This design was run with modified .lib files in place of the original ASAP7 PDK's. Gate delays, capacitances and power were changed (see the excerpt below), so these are not the results of the original ASAP7. The PDK's .lef, .gds and wire RC files are unchanged.

$ cat src/rtl/decode_stage_if.sv
// Fetch-to-ID byte stream and ID-to-EX bundle handshake.
// The slave side is the decode stage; the master side is the surrounding pipeline.
interface decode_stage_if #(
  parameter int DATA_W = 8
);
  logic              in_valid;
  logic              in_ready;
  logic [DATA_W-1:0] in_byte;
  logic              out_valid;
  logic              out_ready;
  logic [3:0]        out_opcode;
  logic [1:0]        out_ra;
  logic [1:0]        out_rb;
  logic [DATA_W-1:0] out_a;
  logic [DATA_W-1:0] out_b;
  logic [DATA_W-1:0] out_imm;
  logic              out_two_byte;

  modport master (
    output in_valid, in_byte, out_ready,
    input  in_ready, out_valid, out_opcode,
    input  out_ra, out_rb, out_a, out_b,
    input  out_imm, out_two_byte
  );

  modport slave (
    input  in_valid, in_byte, out_ready,
    output in_ready, out_valid, out_opcode,
    output out_ra, out_rb, out_a, out_b,
    output out_imm, out_two_byte
  );
endinterface

$ cat src/rtl/decode_stage.sv
// ID stage: assembles 1/2-byte instructions, reads and bypasses
// operands, stalls on load-use and issues a registered ID/EX bundle.
module decode_stage #(
  parameter int DATA_W = 8,
  parameter int SP_IDX = 3
) (
  input  logic              clk,
  input  logic              rst,
  decode_stage_if.slave     bus,
  input  logic              flush,
  output logic [1:0]        raddr1,
  output logic [1:0]        raddr2,
  input  logic [DATA_W-1:0] rdata1,
  input  logic [DATA_W-1:0] rdata2,
  input  logic              wb_we,
  input  logic [1:0]        wb_waddr,
  input  logic [DATA_W-1:0] wb_wdata,
  input  logic              wb_we2,
  input  logic [1:0]        wb_waddr2,
  input  logic [DATA_W-1:0] wb_wdata2,
  input  logic              ex_load,
  input  logic [1:0]        ex_rd
);
  localparam logic [1:0] S_OP    = 2'd0;
  localparam logic [1:0] S_IMM   = 2'd1;
  localparam logic [1:0] S_ISSUE = 2'd2;
  localparam logic [1:0] SP      = 2'(SP_IDX);

  logic [1:0]        state;
  logic [DATA_W-1:0] op_reg;
  logic [DATA_W-1:0] imm_reg;

  logic              v_q;
  logic [3:0]        opc_q;
  logic [1:0]        ra_q;
  logic [1:0]        rb_q;
  logic [DATA_W-1:0] a_q;
  logic [DATA_W-1:0] b_q;
  logic [DATA_W-1:0] imm_q;
  logic              two_q;

  logic [3:0]        opcode;
  logic [1:0]        ra;
  logic [1:0]        rb;
  logic              stack_op;
  logic              two_byte;
  logic              in_two;
  logic              hazard;
  logic              can_issue;
  logic [DATA_W-1:0] opnd_a;
  logic [DATA_W-1:0] opnd_b;

  assign opcode   = op_reg[7:4];
  assign ra       = op_reg[3:2];
  assign rb       = op_reg[1:0];
  assign two_byte = (op_reg[7:6] == 2'b11);
  assign in_two   = (bus.in_byte[7:6] == 2'b11);
  assign stack_op = opcode inside {4'h7, 4'h8, 4'hB, 4'hD};

  assign raddr1 = ra;
  assign raddr2 = stack_op ? SP : rb;

  // Port 2 wins, mirroring the register file's write priority.
  always_comb begin
    opnd_a = rdata1;
    if (wb_we2 && wb_waddr2 == raddr1)
      opnd_a = wb_wdata2;
    else if (wb_we && wb_waddr == raddr1)
      opnd_a = wb_wdata;
  end

  always_comb begin
    opnd_b = rdata2;
    if (wb_we2 && wb_waddr2 == raddr2)
      opnd_b = wb_wdata2;
    else if (wb_we && wb_waddr == raddr2)
      opnd_b = wb_wdata;
  end

  assign hazard = ex_load && (opcode != 4'h0) &&
                  (ex_rd == raddr1 || ex_rd == raddr2);
  assign can_issue = !hazard && (!v_q || bus.out_ready);

  assign bus.in_ready = (state != S_ISSUE) && !flush;

  always_ff @(posedge clk or posedge rst) begin
    if (rst) begin
      state   <= S_OP;
      op_reg  <= '0;
      imm_reg <= '0;
      v_q     <= 1'b0;
      opc_q   <= '0;
      ra_q    <= '0;
      rb_q    <= '0;
      a_q     <= '0;
      b_q     <= '0;
      imm_q   <= '0;
      two_q   <= 1'b0;
    end else if (flush) begin
      state   <= S_OP;
      op_reg  <= '0;
      imm_reg <= '0;
      v_q     <= 1'b0;
    end else begin
      if (v_q && bus.out_ready)
        v_q <= 1'b0;
      case (state)
        S_OP: begin
          if (bus.in_valid) begin
            op_reg  <= bus.in_byte;
            imm_reg <= '0;
            state   <= in_two ? S_IMM : S_ISSUE;
          end
        end
        S_IMM: begin
          if (bus.in_valid) begin
            imm_reg <= bus.in_byte;
            state   <= S_ISSUE;
          end
        end
        S_ISSUE: begin
          if (can_issue) begin
            v_q   <= 1'b1;
            opc_q <= opcode;
            ra_q  <= ra;
            rb_q  <= rb;
            a_q   <= opnd_a;
            b_q   <= opnd_b;
            imm_q <= imm_reg;
            two_q <= two_byte;
            state <= S_OP;
          end
        end
        default: state <= S_OP;
      endcase
    end
  end

  assign bus.out_valid    = v_q;
  assign bus.out_opcode   = opc_q;
  assign bus.out_ra       = ra_q;
  assign bus.out_rb       = rb_q;
  assign bus.out_a        = a_q;
  assign bus.out_b        = b_q;
  assign bus.out_imm      = imm_q;
  assign bus.out_two_byte = two_q;
endmodule

$ cat src/flat_wrapper.sv
// flat-port wrapper written by rule: the top's interface ports become plain ports
module decode_stage_flat 
#(
  parameter int DATA_W = 8,
  parameter int SP_IDX = 3
)
  (clk, rst, flush, raddr1, raddr2, rdata1, rdata2, wb_we, wb_waddr, wb_wdata, wb_we2, wb_waddr2, wb_wdata2, ex_load, ex_rd, bus_in_valid, bus_in_byte, bus_out_ready, bus_in_ready, bus_out_valid, bus_out_opcode, bus_out_ra, bus_out_rb, bus_out_a, bus_out_b, bus_out_imm, bus_out_two_byte);
  decode_stage_if #(.DATA_W(DATA_W)) bus_i ();
  input  logic clk;
  input  logic rst;
  input  logic flush;
  output logic [1:0] raddr1;
  output logic [1:0] raddr2;
  input  logic [DATA_W-1:0] rdata1;
  input  logic [DATA_W-1:0] rdata2;
  input  logic wb_we;
  input  logic [1:0] wb_waddr;
  input  logic [DATA_W-1:0] wb_wdata;
  input  logic wb_we2;
  input  logic [1:0] wb_waddr2;
  input  logic [DATA_W-1:0] wb_wdata2;
  input  logic ex_load;
  input  logic [1:0] ex_rd;
  input wire logic [$bits(bus_i.in_valid)-1:0] bus_in_valid;
  input wire logic [$bits(bus_i.in_byte)-1:0] bus_in_byte;
  input wire logic [$bits(bus_i.out_ready)-1:0] bus_out_ready;
  output wire logic [$bits(bus_i.in_ready)-1:0] bus_in_ready;
  output wire logic [$bits(bus_i.out_valid)-1:0] bus_out_valid;
  output wire logic [$bits(bus_i.out_opcode)-1:0] bus_out_opcode;
  output wire logic [$bits(bus_i.out_ra)-1:0] bus_out_ra;
  output wire logic [$bits(bus_i.out_rb)-1:0] bus_out_rb;
  output wire logic [$bits(bus_i.out_a)-1:0] bus_out_a;
  output wire logic [$bits(bus_i.out_b)-1:0] bus_out_b;
  output wire logic [$bits(bus_i.out_imm)-1:0] bus_out_imm;
  output wire logic [$bits(bus_i.out_two_byte)-1:0] bus_out_two_byte;
  assign bus_i.in_valid = bus_in_valid;
  assign bus_i.in_byte = bus_in_byte;
  assign bus_i.out_ready = bus_out_ready;
  assign bus_in_ready = bus_i.in_ready;
  assign bus_out_valid = bus_i.out_valid;
  assign bus_out_opcode = bus_i.out_opcode;
  assign bus_out_ra = bus_i.out_ra;
  assign bus_out_rb = bus_i.out_rb;
  assign bus_out_a = bus_i.out_a;
  assign bus_out_b = bus_i.out_b;
  assign bus_out_imm = bus_i.out_imm;
  assign bus_out_two_byte = bus_i.out_two_byte;
  decode_stage #(.DATA_W(DATA_W), .SP_IDX(SP_IDX)) u_core (.clk(clk), .rst(rst), .bus(bus_i), .flush(flush), .raddr1(raddr1), .raddr2(raddr2), .rdata1(rdata1), .rdata2(rdata2), .wb_we(wb_we), .wb_waddr(wb_waddr), .wb_wdata(wb_wdata), .wb_we2(wb_we2), .wb_waddr2(wb_waddr2), .wb_wdata2(wb_wdata2), .ex_load(ex_load), .ex_rd(ex_rd));
endmodule
$ cat config.mk
export PLATFORM = asap7
export DESIGN_NAME = decode_stage_flat
export DESIGN_NICKNAME = d
export VERILOG_FILES = /design/src/rtl/decode_stage_if.sv /design/src/rtl/decode_stage.sv /design/src/flat_wrapper.sv
export SDC_FILE = /design/constraint.sdc
export NUM_CORES = 1
export LEC_CHECK = 0
export BC_NLDM_LIB_FILES = /design/modified/asap7sc7p5t_AO_RVT_FF_nldm_211120.lib /design/modified/asap7sc7p5t_INVBUF_RVT_FF_nldm_220122.lib /design/modified/asap7sc7p5t_OA_RVT_FF_nldm_211120.lib /design/modified/asap7sc7p5t_SIMPLE_RVT_FF_nldm_211120.lib /design/modified/asap7sc7p5t_SEQ_RVT_FF_nldm_220123.lib
export BUFFER_PORTS_ARGS = -buffer_cell BUFx2_ASAP7_75t_R
export CORE_MARGIN = 1
export CORE_UTILIZATION = 40
export CORNER = BC
export CTS_BUF_LIST = BUFx8_ASAP7_75t_R
export DETAILED_ROUTE_END_ITERATION = 16
export PLACE_DENSITY = 0.65
export SKIP_LAST_GASP = 1
export SLEW_MARGIN = 20
export SYNTH_ARGS = -nofsm -noshare
export SYNTH_HDL_FRONTEND = slang
export SYNTH_SLANG_ARGS = --single-unit
$ cat constraint.sdc
# times in ps, capacitances in fF
create_clock -name clk -period 510 [get_ports clk]
set_input_delay 102 -clock clk [delete_from_list [all_inputs] [get_ports clk]]
set_output_delay 102 -clock clk [all_outputs]
set_load 3 [all_outputs]
$ cat asap7_excerpts/config.mk
# Excerpt of asap7/config.mk
# A value set with ?= is a default, which the design's own settings replace.
export DONT_USE_CELLS          = *x1p*_ASAP7* *xp*_ASAP7*
export DONT_USE_CELLS          += SDF* ICG*
export PLACE_DENSITY ?= 0.60
export MIN_ROUTING_LAYER       ?= M2
export MIN_CLK_ROUTING_LAYER   ?= M4
export MAX_ROUTING_LAYER       ?= M7
$ cat asap7_excerpts/tech.lef
# Excerpt of asap7/lef/asap7_tech_1x_201209.lef
LAYER M2
  TYPE ROUTING ;
  DIRECTION HORIZONTAL ;
  WIDTH 0.018 ;
  PITCH 0.045 0.036 ;
END M2
LAYER M3
  TYPE ROUTING ;
  DIRECTION VERTICAL ;
  PITCH 0.036 ;
  WIDTH 0.018 ;
END M3
LAYER M4
  TYPE ROUTING ;
  DIRECTION HORIZONTAL ;
  PITCH 0.048 ;
  WIDTH 0.024 ;
END M4
LAYER M5
  TYPE ROUTING ;
  DIRECTION VERTICAL ;
  PITCH 0.048 ;
  WIDTH 0.024 ;
END M5
LAYER M6
  TYPE ROUTING ;
  DIRECTION HORIZONTAL ;
  PITCH 0.064 ;
  WIDTH 0.032 ;
END M6
LAYER M7
  TYPE ROUTING ;
  DIRECTION VERTICAL ;
  PITCH 0.064 ;
  WIDTH 0.032 ;
  TYPE ROUTING ;
  DIRECTION VERTICAL ;
END M7
# Excerpt of asap7/lef/asap7sc7p5t_28_R_1x_220121a.lef
SITE asap7sc7p5t
  CLASS CORE ;
  SIZE 0.054 BY 0.270 ;
END asap7sc7p5t
$ cat asap7_excerpts/setRC.tcl
# Excerpt of asap7/setRC.tcl
# kohm/um and fF/um, for estimates until the routed wires are extracted.
set_layer_rc -layer M2 -resistance 4.62311E-02 -capacitance 1.84542E-01
set_layer_rc -layer M3 -resistance 3.63251E-02 -capacitance 1.53955E-01
set_layer_rc -layer M4 -resistance 2.03083E-02 -capacitance 1.89434E-01
set_layer_rc -layer M5 -resistance 1.93005E-02 -capacitance 1.71593E-01
set_layer_rc -layer M6 -resistance 1.18619E-02 -capacitance 1.76146E-01
set_layer_rc -layer M7 -resistance 1.25311E-02 -capacitance 1.47030E-01
set_wire_rc -signal -resistance 3.23151E-02 -capacitance 1.73323E-01
set_wire_rc -clock -resistance 5.13971E-02 -capacitance 1.44549E-01
$ cat asap7_excerpts/modified/cells.lib
/* modified .lib: these are not the original PDK's values */
/* An excerpt, not the whole library; the values are the modified ones that the flow read. Cells:
   for some kinds of gate, the type with the most instances after synthesis of run 1. It also covers
   part of the worst setup path after layout of run 1. Delay tables are given for some arcs of that
   path, cut to the rows and columns near its slews and loads. Further tables are examples, with
   their first few index points only. Units and nominal conditions, the same in each file, are given
   once. Other cells, attributes and tables are omitted. */
/* /design/modified/asap7sc7p5t_AO_RVT_FF_nldm_211120.lib (modified) */
library (asap7sc7p5t_AO_RVT_FF_nldm_211120) {
  delay_model : table_lookup;
  capacitive_load_unit (1,ff);
  leakage_power_unit : "1pW";
  time_unit : "1ps";
  voltage_unit : "1V";
  input_threshold_pct_fall : 50;
  input_threshold_pct_rise : 50;
  nom_voltage : 0.77;
  output_threshold_pct_fall : 50;
  output_threshold_pct_rise : 50;
  slew_lower_threshold_pct_fall : 10;
  slew_lower_threshold_pct_rise : 10;
  slew_upper_threshold_pct_fall : 90;
  slew_upper_threshold_pct_rise : 90;
  lu_table_template (delay_template_7x7_x1) {
    variable_1 : input_net_transition;
    variable_2 : total_output_net_capacitance;
  }
  cell (AO32x1_ASAP7_75t_R) {
    area : 0.11664;
    leakage_power () {
      value : 82.6703;
    }
    pin (Y) {
      direction : output;
      function : "(A1 * A2 * A3) + (B1 * B2)";
    }
    pin (A1) {
      direction : input;
      capacitance : 0.50034;
    }
    pin (A2) {
      direction : input;
      capacitance : 0.422763;
    }
    pin (A3) {
      direction : input;
      capacitance : 0.465703;
    }
    pin (B1) {
      direction : input;
      capacitance : 0.437318;
    }
    pin (B2) {
      direction : input;
      capacitance : 0.39878;
    }
  }
  cell (AOI21x1_ASAP7_75t_R) {
    area : 0.11664;
    pin (Y) {
      direction : output;
      function : "(!A1 * !B) + (!A2 * !B)";
      timing () {
        related_pin : "A2";
        timing_sense : negative_unate;
        timing_type : combinational;
        cell_rise (delay_template_7x7_x1) {
          index_1 ("40, 80, 160");
          index_2 ("0.36, 0.72, 1.44");
          values ( \
            "13.5164, 15.1649, 18.2029", \
            "17.4982, 19.5526, 23.3978", \
            "23.7391, 26.3401, 31.2104" \
          );
        }
      }
    }
    pin (A1) {
      direction : input;
      capacitance : 1.11581;
    }
    pin (A2) {
      direction : input;
      capacitance : 0.980793;
    }
    pin (B) {
      direction : input;
      capacitance : 1.11746;
    }
  }
}
/* /design/modified/asap7sc7p5t_INVBUF_RVT_FF_nldm_220122.lib (modified) */
library (asap7sc7p5t_INVBUF_RVT_FF_nldm_211120) {
  lu_table_template (delay_template_7x7_x1) {
    variable_1 : input_net_transition;
    variable_2 : total_output_net_capacitance;
  }
  power_lut_template (power_template_7x7_x1) {
    variable_1 : input_transition_time;
    variable_2 : total_output_net_capacitance;
  }
  cell (BUFx2_ASAP7_75t_R) {
    area : 0.0729;
    leakage_power () {
      value : 140.036;
    }
    pin (Y) {
      direction : output;
      function : "A";
      timing () {
        related_pin : "A";
        timing_sense : positive_unate;
        timing_type : combinational;
        cell_rise (delay_template_7x7_x1) {
          index_1 ("5, 10");
          index_2 ("1.44, 2.88, 5.76");
          values ( \
            "21.5594, 25.4449, 32.3348", \
            "24.15, 28.0256, 34.9196" \
          );
        }
      }
    }
    pin (A) {
      direction : input;
      capacitance : 0.796318;
    }
  }
  cell (INVx1_ASAP7_75t_R) {
    area : 0.04374;
    leakage_power () {
      value : 54.7952;
    }
    pin (Y) {
      direction : output;
      function : "!A";
      internal_power () {
        related_pin : "A";
        rise_power (power_template_7x7_x1) {
          index_1 ("5, 10");
          index_2 ("0.72, 1.44, 2.88");
          values ( \
            "0.142064, 0.146313, 0.149799", \
            "0.136783, 0.13934, 0.141928" \
          );
        }
      }
    }
    pin (A) {
      direction : input;
      capacitance : 0.772599;
    }
  }
  cell (INVx3_ASAP7_75t_R) {
    area : 0.0729;
    pin (Y) {
      direction : output;
      function : "!A";
      timing () {
        related_pin : "A";
        timing_sense : negative_unate;
        timing_type : combinational;
        cell_rise (delay_template_7x7_x1) {
          index_1 ("40, 80, 160");
          index_2 ("2.88, 5.76");
          values ( \
            "21.0173, 28.9565", \
            "28.2208, 38.9504", \
            "38.6654, 52.8498" \
          );
        }
      }
    }
    pin (A) {
      direction : input;
      capacitance : 2.21418;
    }
  }
}
/* /design/modified/asap7sc7p5t_OA_RVT_FF_nldm_211120.lib (modified) */
library (asap7sc7p5t_OA_RVT_FF_nldm_211120) {
  lu_table_template (delay_template_7x7_x1) {
    variable_1 : input_net_transition;
    variable_2 : total_output_net_capacitance;
  }
  power_lut_template (power_template_7x7_x1) {
    variable_1 : input_transition_time;
    variable_2 : total_output_net_capacitance;
  }
  cell (OA21x2_ASAP7_75t_R) {
    area : 0.10206;
    leakage_power () {
      value : 147.991;
    }
    pin (Y) {
      direction : output;
      function : "(A1 * B) + (A2 * B)";
      timing () {
        related_pin : "A2";
        timing_sense : positive_unate;
        timing_type : combinational;
        cell_rise (delay_template_7x7_x1) {
          index_1 ("5, 10");
          index_2 ("23.04, 46.08");
          values ( \
            "54.0262, 90.2315", \
            "55.6906, 91.8949" \
          );
        }
      }
      internal_power () {
        related_pin : "B";
        when : "(!A1 * A2)";
        rise_power (power_template_7x7_x1) {
          index_1 ("5, 10, 20");
          index_2 ("1.44, 2.88");
          values ( \
            "0.30954, 0.323865", \
            "0.301129, 0.314503", \
            "0.294349, 0.303919" \
          );
        }
      }
    }
    pin (A1) {
      direction : input;
      capacitance : 0.587439;
    }
    pin (A2) {
      direction : input;
      capacitance : 0.616065;
    }
    pin (B) {
      direction : input;
      capacitance : 0.604505;
    }
  }
}
/* /design/modified/asap7sc7p5t_SIMPLE_RVT_FF_nldm_211120.lib (modified) */
library (asap7sc7p5t_SIMPLE_RVT_FF_nldm_250407) {
  lu_table_template (delay_template_7x7) {
    variable_1 : input_net_transition;
    variable_2 : total_output_net_capacitance;
  }
  cell (AND3x1_ASAP7_75t_R) {
    area : 0.08748;
    cell_leakage_power : 50.2962;
    leakage_power () {
      value : 50.2962;
    }
    pin (Y) {
      direction : output;
      function : "(A * B * C)";
    }
    pin (A) {
      direction : input;
      capacitance : 0.783986;
    }
    pin (B) {
      direction : input;
      capacitance : 0.734936;
    }
    pin (C) {
      direction : input;
      capacitance : 0.7745;
    }
  }
  cell (AND4x2_ASAP7_75t_R) {
    area : 0.11664;
    pin (Y) {
      direction : output;
      function : "(A * B * C * D)";
      timing () {
        related_pin : "B";
        timing_sense : positive_unate;
        timing_type : combinational;
        cell_rise (delay_template_7x7) {
          index_1 ("10, 20, 40");
          index_2 ("5.76, 11.52, 23.04");
          values ( \
            "55.3992, 69.7654, 95.4635", \
            "58.6014, 72.968, 98.665", \
            "64.7915, 79.2234, 104.99" \
          );
        }
      }
    }
    pin (A) {
      direction : input;
      capacitance : 0.788218;
    }
    pin (B) {
      direction : input;
      capacitance : 0.73637;
    }
    pin (C) {
      direction : input;
      capacitance : 0.73364;
    }
    pin (D) {
      direction : input;
      capacitance : 0.754918;
    }
  }
  cell (NAND2x1_ASAP7_75t_R) {
    area : 0.08748;
    cell_leakage_power : 75.2135;
    leakage_power () {
      value : 75.2135;
    }
    pin (Y) {
      direction : output;
      function : "(!A) + (!B)";
      timing () {
        related_pin : "A";
        timing_sense : negative_unate;
        timing_type : combinational;
        cell_rise (delay_template_7x7) {
          index_1 ("5, 10");
          index_2 ("0.72, 1.44, 2.88");
          values ( \
            "9.69368, 12.1965, 17.0616", \
            "11.7425, 14.2603, 19.1585" \
          );
        }
      }
    }
    pin (A) {
      direction : input;
      capacitance : 1.1653;
    }
    pin (B) {
      direction : input;
      capacitance : 1.16699;
    }
  }
  cell (NOR2x1_ASAP7_75t_R) {
    area : 0.08748;
    cell_leakage_power : 55.5062;
    leakage_power () {
      value : 55.5062;
    }
    pin (Y) {
      direction : output;
      function : "(!A * !B)";
    }
    pin (A) {
      direction : input;
      capacitance : 1.06765;
    }
    pin (B) {
      direction : input;
      capacitance : 1.08211;
    }
  }
  cell (NOR2x2_ASAP7_75t_R) {
    area : 0.1458;
    pin (Y) {
      direction : output;
      function : "(!A * !B)";
      timing () {
        related_pin : "A";
        timing_sense : negative_unate;
        timing_type : combinational;
        cell_fall (delay_template_7x7) {
          index_1 ("40, 80, 160");
          index_2 ("23.04, 46.08");
          values ( \
            "53.3344, 86.1263", \
            "68.3174, 101.978", \
            "89.721, 131.618" \
          );
        }
      }
    }
    pin (A) {
      direction : input;
      capacitance : 2.06614;
    }
    pin (B) {
      direction : input;
      capacitance : 2.18205;
    }
  }
  cell (OR4x1_ASAP7_75t_R) {
    area : 0.10206;
    cell_leakage_power : 96.9719;
    leakage_power () {
      value : 96.9719;
    }
    pin (Y) {
      direction : output;
      function : "(A) + (B) + (C) + (D)";
      timing () {
        related_pin : "A";
        timing_sense : positive_unate;
        timing_type : combinational;
        cell_rise (delay_template_7x7) {
          index_1 ("20, 40");
          index_2 ("1.44, 2.88, 5.76");
          values ( \
            "27.7929, 34.8127, 48.4124", \
            "32.1356, 39.1871, 52.8612" \
          );
        }
      }
    }
    pin (A) {
      direction : input;
      capacitance : 0.880286;
    }
    pin (B) {
      direction : input;
      capacitance : 0.822284;
    }
    pin (C) {
      direction : input;
      capacitance : 0.820528;
    }
    pin (D) {
      direction : input;
      capacitance : 0.844794;
    }
  }
  cell (TIEHIx1_ASAP7_75t_R) {
    area : 0.04374;
    cell_leakage_power : 0.691877;
    leakage_power () {
      value : 0.691877;
    }
    pin (H) {
      direction : output;
      function : "1";
    }
  }
  cell (XOR2x2_ASAP7_75t_R) {
    area : 0.16038;
    cell_leakage_power : 181.378;
    leakage_power () {
      value : 181.378;
    }
    pin (Y) {
      direction : output;
      function : "(A * !B) + (!A * B)";
      timing () {
        related_pin : "B";
        timing_sense : non_unate;
        timing_type : combinational;
        cell_rise (delay_template_7x7) {
          index_1 ("40, 80");
          index_2 ("1.44, 2.88");
          values ( \
            "33.1089, 35.7467", \
            "39.6295, 42.2708" \
          );
        }
      }
    }
    pin (A) {
      direction : input;
      capacitance : 1.10537;
    }
    pin (B) {
      direction : input;
      capacitance : 1.20073;
    }
  }
}
/* /design/modified/asap7sc7p5t_SEQ_RVT_FF_nldm_220123.lib (modified) */
library (asap7sc7p5t_SEQ_RVT_FF_nldm_220123) {
  lu_table_template (delay_template_7x7) {
    variable_1 : input_net_transition;
    variable_2 : total_output_net_capacitance;
  }
  power_lut_template (passive_power_template_7x1) {
    variable_1 : input_transition_time;
  }
  cell (DFFASRHQNx1_ASAP7_75t_R) {
    area : 0.37908;
    leakage_power () {
      value : 152.537;
    }
    pin (QN) {
      direction : output;
      function : "IQN";
      timing () {
        related_pin : "CLK";
        timing_sense : non_unate;
        timing_type : rising_edge;
        cell_fall (delay_template_7x7) {
          index_1 ("10, 20, 40, 80");
          index_2 ("5.76, 11.52, 23.04");
          values ( \
            "68.9306, 87.4175, 120.391", \
            "72.2687, 90.7524, 123.72", \
            "77.2017, 95.6967, 128.704", \
            "83.7555, 102.27, 135.297" \
          );
        }
      }
    }
    pin (CLK) {
      direction : input;
      capacitance : 0.493089;
      internal_power () {
        when : "(!D * !RESETN * !SETN * !QN)";
        rise_power (passive_power_template_7x1) {
          index_1 ("5, 10, 20");
          values ( \
            "0.324465, 0.31977, 0.315223" \
          );
        }
      }
    }
    pin (D) {
      direction : input;
      capacitance : 0.61096;
    }
    pin (RESETN) {
      direction : input;
      capacitance : 0.786851;
    }
    pin (SETN) {
      direction : input;
      capacitance : 1.14117;
    }
    ff (IQN,IQNN) {
      clear : "!SETN";
      clocked_on : "CLK";
      next_state : "!D";
      preset : "!RESETN";
    }
  }
}
Results with the modified .lib:
* Cells and area after synthesis of run 1, for the excerpt's cell types
** Cells by type
- INVx1 :: number 63, area 2.756 um2
- DFFASRHQNx1 :: number 52, area 19.712 um2
- OA21x2 :: number 27, area 2.756 um2
- AO32x1 :: number 16, area 1.866 um2
- AOI21x1 :: number 11, area 1.283 um2
- OR4x1 :: number 11, area 1.123 um2
- AND3x1 :: number 11, area 0.962 um2
- NOR2x1 :: number 11, area 0.962 um2
- BUFx2 :: number 11, area 0.802 um2
- NAND2x1 :: number 10, area 0.875 um2
- XOR2x2 :: number 7, area 1.123 um2
- NOR2x2 :: number 2, area 0.292 um2
- AND4x2 :: number 2, area 0.233 um2
- INVx3 :: number 2, area 0.146 um2
- TIEHIx1 :: number 1, area 0.044 um2
- other types (20) :: number 85, area 10.352 um2
- all cells :: number 322, area 45.285 um2

* Cell delays on the worst setup path of the routed design of run 1
Extracted parasitics: loads include the wires, and delays are computed at the effective capacitance, not at the whole load.
** Start of the path
- Kind :: register -> register
- Launch clock arrival :: 66.9 ps
** Arc by arc
- DFFASRHQNx1 :: arc CLK->QN, edge in and out rise->fall, wire delay to the input 0.0 ps, input transition 23.2 ps, fanout 6, output load 7.85 fF, arc delay 79.3 ps
- INVx3 :: arc A->Y, edge in and out fall->rise, wire delay to the input 0.5 ps, input transition 62.7 ps, fanout 4, output load 3.79 fF, arc delay 28.0 ps
- OR4x1 :: arc A->Y, edge in and out rise->rise, wire delay to the input 0.3 ps, input transition 35.0 ps, fanout 3, output load 2.56 fF, arc delay 36.4 ps
- AND4x2 :: arc B->Y, edge in and out rise->rise, wire delay to the input 0.3 ps, input transition 33.0 ps, fanout 4, output load 5.82 fF, arc delay 62.4 ps
- XOR2x2 :: arc B->Y, edge in and out rise->rise, wire delay to the input 0.4 ps, input transition 41.7 ps, fanout 1, output load 0.92 fF, arc delay 32.4 ps
- OA21x2 :: arc A2->Y, edge in and out rise->rise, wire delay to the input 0.1 ps, input transition 8.0 ps, fanout 28, output load 27.97 fF, arc delay 60.2 ps
- NOR2x2 :: arc A->Y, edge in and out rise->fall, wire delay to the input 3.3 ps, input transition 110.5 ps, fanout 26, output load 27.87 fF, arc delay 81.2 ps
- AOI21x1 :: arc A2->Y, edge in and out fall->rise, wire delay to the input 8.1 ps, input transition 131.6 ps, fanout 1, output load 0.88 fF, arc delay 24.9 ps
** End of the path
- Data arrival time :: 484.9 ps
- Required time :: 561.2 ps
- Path slack :: 76.3 ps

Results with the modified .lib:
==> impl_metrics.toml, run 1 <==
[clock_network]
insertion_delay_ps = 68
cts.sinks = 52
clockBufferDepth = 2
cts_tree = "done"
htreeDepth = 2
cts-hold-fix-buffers = 0
post_cts_resized = 0
cts_buffers = 5
cts_setup_buffers = 0
clkTransAtPathRegs_ps = 23
clockRootBuffer = "BUFx8"

[setup_path]
crit_fanout = 28
critPathLaunchType = "register"
worstSetupPathType = "reg2reg"
cp.arrival_ps = 485
crit_required_ps = 561
end_kind = "register"
reg2reg_slack_ps = 76
worstRegToRegCells = 7

[timing]
maxSlewHeadroom_pct = 38.9
finalCritPeriodShare_pct = 85.0
max_freq_mhz = 2310
layout_min_cycle_time_ps = 434
tns_ps = 0
fin_skew_ps = 3.93
finalSetupViolCount = 0
rsz0062_at_grt = "false"
finalHoldViolations = 0
worst_pin_slew_ps = 195
slew_violations = 0

[grt]
grt_use_total_pct = 8.07
overflow = 0
first_global_vias = 3302
grt_pass1_wl_um = 1670
grt_max_degree = 37

[worst_hold_path]
hold_path_depth = 1
min_path_type = "reg2reg"

[layout]
design_area_um2 = 56.0
drive_above_1_share_pct = 40.6
num_antenna_cells = 0
final_nets = 511
syn_to_final_growth_pct = 23.7

[logic_synthesis]
async_flop_share_pct = 100
ys_types = 35
synth_area_um2 = 45.3
synthFlopType = "DFFASRHQNx1"
yosys_warnings = 1
syn_avg_cell_area_um2 = 0.141
ys_seq_area_share_pct = 43.5
synth.ff_latch_count = 52
synthCells = 322

[detailed_routing]
post-route-drc-count = 0
dr.first_iter.drc_count = 66
drtPass1Iterations = 4
vias = 3574
viasPerCell = 6.67
wirelength_um = 1080
post_drt_wl_per_cell_um = 2.02
drtAntennaViolNets = 0

[floorplan]
coreArea_um2 = 111
die_w_um = 12.6
die_h_um = 12.6
initial_core_util_pct = 40.6
die_area_um2 = 160
num_rows = 39
ios = 93

[power]
leakage_nw = 30.0
cellPowerDensity_mw_per_mm2 = 10500
peakVddDrop_v = 0.00397

[placement]
gp_congestion = 0.522
io_buffer_count = 92
place_hpwl_um = 843
postPlaceCellArea_um2 = 54.9

[run]
cap_violations = 0

[status]
status = "completed"
## report_power, final
part / switching, mW / internal [mW]
combinational: 0.129 / 0.140
clock: 0.0554 / 0.0576
sequential: 0.0275 / 0.179
total: 0.212 / 0.376
## worst max-delay path, stage by stage (launching register included)
cell	delay, ps
DFFASRHQNx1	79
INVx3	28
OR4x1	36
AND4x2	62
XOR2x2	32
OA21x2	60
NOR2x2	81
AOI21x1	25
## placed cells by master, fill, tap and decap left out, drive strengths merged
master,count
AND2,6
AND3,12
AND4,4
AND5,1
AO21,11
AO211,8
AO32,16
AOI21,11
BUF,99
DFFASRHQN,52
INV,71
NAND2,11
NOR2,13
NOR3,2
OA21,27
OA211,18
OAI21,9
OR2,2
OR3,10
OR4,11
OR5,1
TIEHI,52
XNOR2,4
XOR2,7
## cell type report
class                           instances  area [um2]
Multi-Input combinational cell        184        20.7
Fill cell                             630        55.4
Clock inverter                          3       0.219
Inverter                               68        3.09
Timing Repair Buffer                   94        6.88
Clock buffer                            5       0.875
Tap cell                               78        2.27
Sequential cell                        52        19.7
Tie cell                               52        2.27
## final timing paths
path | endpoint | from
setup / recovery | u_core.bus.out_imm[2] | u_core.op_reg[7]
hold / removal | u_core.bus.out_imm[7] | u_core.imm_reg[7]
hold reg to reg | u_core.bus.out_imm[7] | u_core.imm_reg[7]
setup reg to reg | u_core.bus.out_imm[2] | u_core.op_reg[7]
max in group asynchronous | u_core.bus.out_opcode[1] | rst
min in group asynchronous | u_core.bus.out_a[4] | rst
## cells in the mapped netlist (all sizes together), types with 6 or more instances
| master | count | share of area (%) |
|---|---|---|
| NAND2 | 11 | 2.3 |
| AND2 | 6 | 1.2 |
| INV | 68 | 6.8 |
| NOR2 | 13 | 2.8 |
| AO211 | 8 | 4.1 |
| OR4 | 11 | 2.5 |
| OAI21 | 9 | 2.3 |
| BUF | 17 | 3.9 |
| AND3 | 12 | 2.4 |
| XOR2 | 7 | 2.5 |
| AOI21 | 11 | 2.8 |
| AO32 | 16 | 4.1 |
| OR3 | 10 | 2.0 |
| DFFASRHQN | 52 | 44 |
| OA211 | 18 | 4.6 |
| AO21 | 11 | 2.1 |
| OA21 | 27 | 6.1 |
## kinds of logic (layout without fill, tap and decap cells)
family	after synthesis	in the layout	synth area share [%]
AO/OA/AOI/OAI	100	100	26.2
XOR/XNOR	11	11	3.90
buffers and inverters	85	170	10.7
flip-flops	52	52	43.5
other	1	52	0.0966
AND/OR/NAND/NOR	73	73	15.6
## layer usage
layer	up-vias	share of wire [%]	track usage (%)	wire length, um
M1	1315	-	-	-
M2	1975	39	19.1	419
M3	244	48	16.0	524
M4	40	11	2.69	114
M5	0	2.3	1.78	25
M6	0	0	0	0
M7	-	0	0	0
## stage by stage
step	util, %	hold slack, ps	power [mW]	setup slack [ps]	instances
floorplan	-	44.6	0.402	113	373
global placement	49.3	46.2	0.480	52.6	528
detailed placement	49.3	46.4	0.481	46.6	528
CTS	50.3	45.0	0.592	77.5	536
global route	50.3	46.8	0.608	59.7	536
finish	50.3	44.7	0.588	76.3	536
Power figures use the tool's default switching activity.
==> run 2, diff against run 1 <==
--- a/config.mk
+++ b/config.mk
@@ -5,6 +5,7 @@
 export SDC_FILE = /design/constraint.sdc
 export NUM_CORES = 1
 export LEC_CHECK = 0
+export ABC_AREA = 1
 export BC_NLDM_LIB_FILES = /design/modified/asap7sc7p5t_AO_RVT_FF_nldm_211120.lib /design/modified/asap7sc7p5t_INVBUF_RVT_FF_nldm_220122.lib /design/modified/asap7sc7p5t_OA_RVT_FF_nldm_211120.lib /design/modified/asap7sc7p5t_SIMPLE_RVT_FF_nldm_211120.lib /design/modified/asap7sc7p5t_SEQ_RVT_FF_nldm_220123.lib
 export BUFFER_PORTS_ARGS = -buffer_cell BUFx2_ASAP7_75t_R
 export CORE_MARGIN = 1
Results with the modified .lib:
==> run 2 against run 1 <==
  * Final cell count grew 10%
  * Combinational power shrank 18%
  * Core utilization grew 0.30 points
  * Count of clock-buffer cells in the layout is the same
  * Register-to-register slack gained 54 ps
  * Largest cell class unchanged
  * Critical path depth shrank 1
  * Synthesized cell count grew 17%
  * Global-route usage shrank 0.34 points
  * First-iteration DRC count shrank 62%
  * Total power shrank 18%
==> impl_metrics.toml, run 2 <==
[timing]
finalCritPeriodShare_pct = 78.4
finalHoldViolations = 0
tns_ps = 0
setup_ws_ps = 110
rsz0062_at_grt = "false"
max_freq_mhz = 2500
slew_violations = 0
layout_min_cycle_time_ps = 400
fin_skew_ps = 4.40
worst_pin_slew_ps = 185
maxSlewHeadroom_pct = 42.1
finalSetupViolCount = 0

[logic_synthesis]
syn_avg_cell_area_um2 = 0.131
synth_common_cells = "96 x OAI21x1, 83 x INVx1, 52 x DFFASRHQNx1, 26 x NOR2x1, 25 x AO21x1"
synthAdderAreaFrac_pct = 0
synth-compound-area-share_pct = 32.2
async_flop_share_pct = 100
synthCells = 376
synthFlopType = "DFFASRHQNx1"
synth-simple-area-share_pct = 12.9
synth.ff_latch_count = 52
ys_seq_area_share_pct = 40.1
yosysMostFrequentCell = "OAI21x1"
yosys_warnings = 1
synth_comb_area_leader = "compound AO/OA/AOI/OAI gates"
ys_types = 25
synth_top_area_share_pct = 40.1
synth.area.top_cells = "DFFASRHQNx1 40%, OAI21x1 23%, INVx1 7.4%, NOR2x1 4.6%, AO21x1 4.5%"
yosys.area.top_type = "DFFASRHQNx1"
synth_area_um2 = 49.1
synth_xor_area_share_pct = 3.33

[floorplan]
initial_core_util_pct = 41.3
coreArea_um2 = 119
die_w_um = 13.1
ios = 93
die_h_um = 13.1
die_area_um2 = 171
num_rows = 40

[setup_path]
worstSetupPathType = "reg2out"
crit_required_ps = 408
crit_fanout = 5
r2r-end = "u_core.bus.out_imm[2]"
critPathLaunchType = "register"
end_kind = "primary output"
reg2reg_slack_ps = 130
worstRegToRegCells = 6
cp.arrival_ps = 298
rr_startpoint = "u_core.state[1]"

[clock_network]
cts_setup_buffers = 0
cts_buffers = 5
clockBufferDepth = 2
insertion_delay_ps = 69
cts-hold-fix-buffers = 0
cts.sinks = 52
cts_tree = "done"
htreeDepth = 2
clockRootBuffer = "BUFx8"
post_cts_resized = 0
clkTransAtPathRegs_ps = 25

[layout]
final_core_util_pct = 50.6
num-fill-cells = 636
final_nets = 565
register_area_um2 = 19.7
drive_above_1_share_pct = 24.4
syn_to_final_growth_pct = 22.5
final_cell_mix = "96 x OAI21x1, 92 x BUFx2, 81 x INVx1"
multi_input_area_um2 = 23.8
layout.cells.most_common = "OAI21x1"
num_antenna_cells = 0

[power]
cellPowerDensity_mw_per_mm2 = 8020
peakVddDrop_v = 0.00374
leakage_nw = 32.3

[detailed_routing]
drtPass1Iterations = 3
dr.first_iter.drc_count = 25
wirelength_um = 1080
post-route-drc-count = 0
m2_length_um = 415
post_drt_wl_per_cell_um = 1.82
drtAntennaViolNets = 0
dr_wl_m3_um = 486
dr_wl_m4_um = 138
vias = 3655
viasPerCell = 6.17

[run]
cap_violations = 0

[grt]
first_global_vias = 3420
grt_pass1_wl_um = 1680
grt_max_degree = 35
grt_use_total_pct = 7.73
overflow = 0

[placement]
io_buffer_count = 92
gp_congestion = 0.571
place_hpwl_um = 858
dp_slack_ps = 119

[worst_hold_path]
holdCritStartpoint = "u_core.imm_reg[0]"
min_path_type = "reg2reg"
hold-path-endpoint = "u_core.bus.out_imm[0]"
hold_path_depth = 1

[status]
status = "completed"
run 2: cell types whose count changed after synthesis, moves of 10 or more:
cell / delta
AO21x1: +14
AO32x1: -16
INVx1: +20
NOR2x1: +15
OA211x2: -17
OA21x2: -23
OAI21x1: +87
OR4x1: -10
run 2: worst max-delay path by stage:
stage,startpoint,endpoint,cells after the start
6_report,u_core.op_reg[7],raddr2[0],6
5_1_grt,u_core.op_reg[7],raddr2[0],6
4_1_cts,u_core.op_reg[7],raddr2[0],6
3_5_place_dp,flush,u_core.bus.out_imm[4],7
3_3_place_gp,flush,u_core.bus.out_b[6],7
2_1_floorplan,u_core.op_reg[7],u_core.bus.out_b[0],11
run 2: routing by layer:
layer | track usage (%) | up-vias | share of wire, %
M1 | - | 1422 | -
M2 | 19.0 | 1974 | 39
M3 | 14.4 | 223 | 45
M4 | 2.67 | 36 | 13
M5 | 2.02 | 0 | 3.3
M6 | 0 | 0 | 0
M7 | 0 | - | 0
run 2: kinds of logic (layout without fill, tap and decap cells):
| kind of cell | Yosys count | in the layout |
|---|---|---|
| and+or+nand+nor | 66 | 66 |
| xor gates and xnor gates | 10 | 10 |
| DFF | 52 | 52 |
| other | 1 | 52 |
| AOI/OAI and AO/OA | 142 | 142 |
| buffers and inverters | 105 | 190 |
run 2: worst max-delay path: stages, from the launching register on:
cell and delay (ps):
DFFASRHQNx1 73, INVx1 39, NOR2x1 21, NOR2x1 18, AOI21x1 23, INVx1 20, BUFx2 34
run 2: metrics by stage:
stage	total power, mW	instances	instance area [um2]	hold slack, ps
3_3_place_gp	0.375	584	59.1	45.5
2_1_floorplan	0.318	427	51.3	44.6
4_1_cts	0.486	592	60.2	43.2
6_report	0.482	592	60.2	42.8
3_5_place_dp	0.377	584	59.1	45.3
5_1_grt	0.500	592	60.2	44.0
run 2: report_power, final:
part / internal, mW / total [mW] / switching (mW)
logic: 0.0927 / 0.220 / 0.127
clock network: 0.0572 / 0.111 / 0.0540
registers: 0.139 / 0.151 / 0.0123
total: 0.289 / 0.482 / 0.194
run 2: cell type report:
type	instances	area share (%)
tie	52	3.78
clock inverter	3	0.339
timing repair buffer	98	12.1
tap	80	3.88
inverter	84	6.18
clock buffer	5	1.45
multi-input combinational	218	39.5
sequential	52	32.8
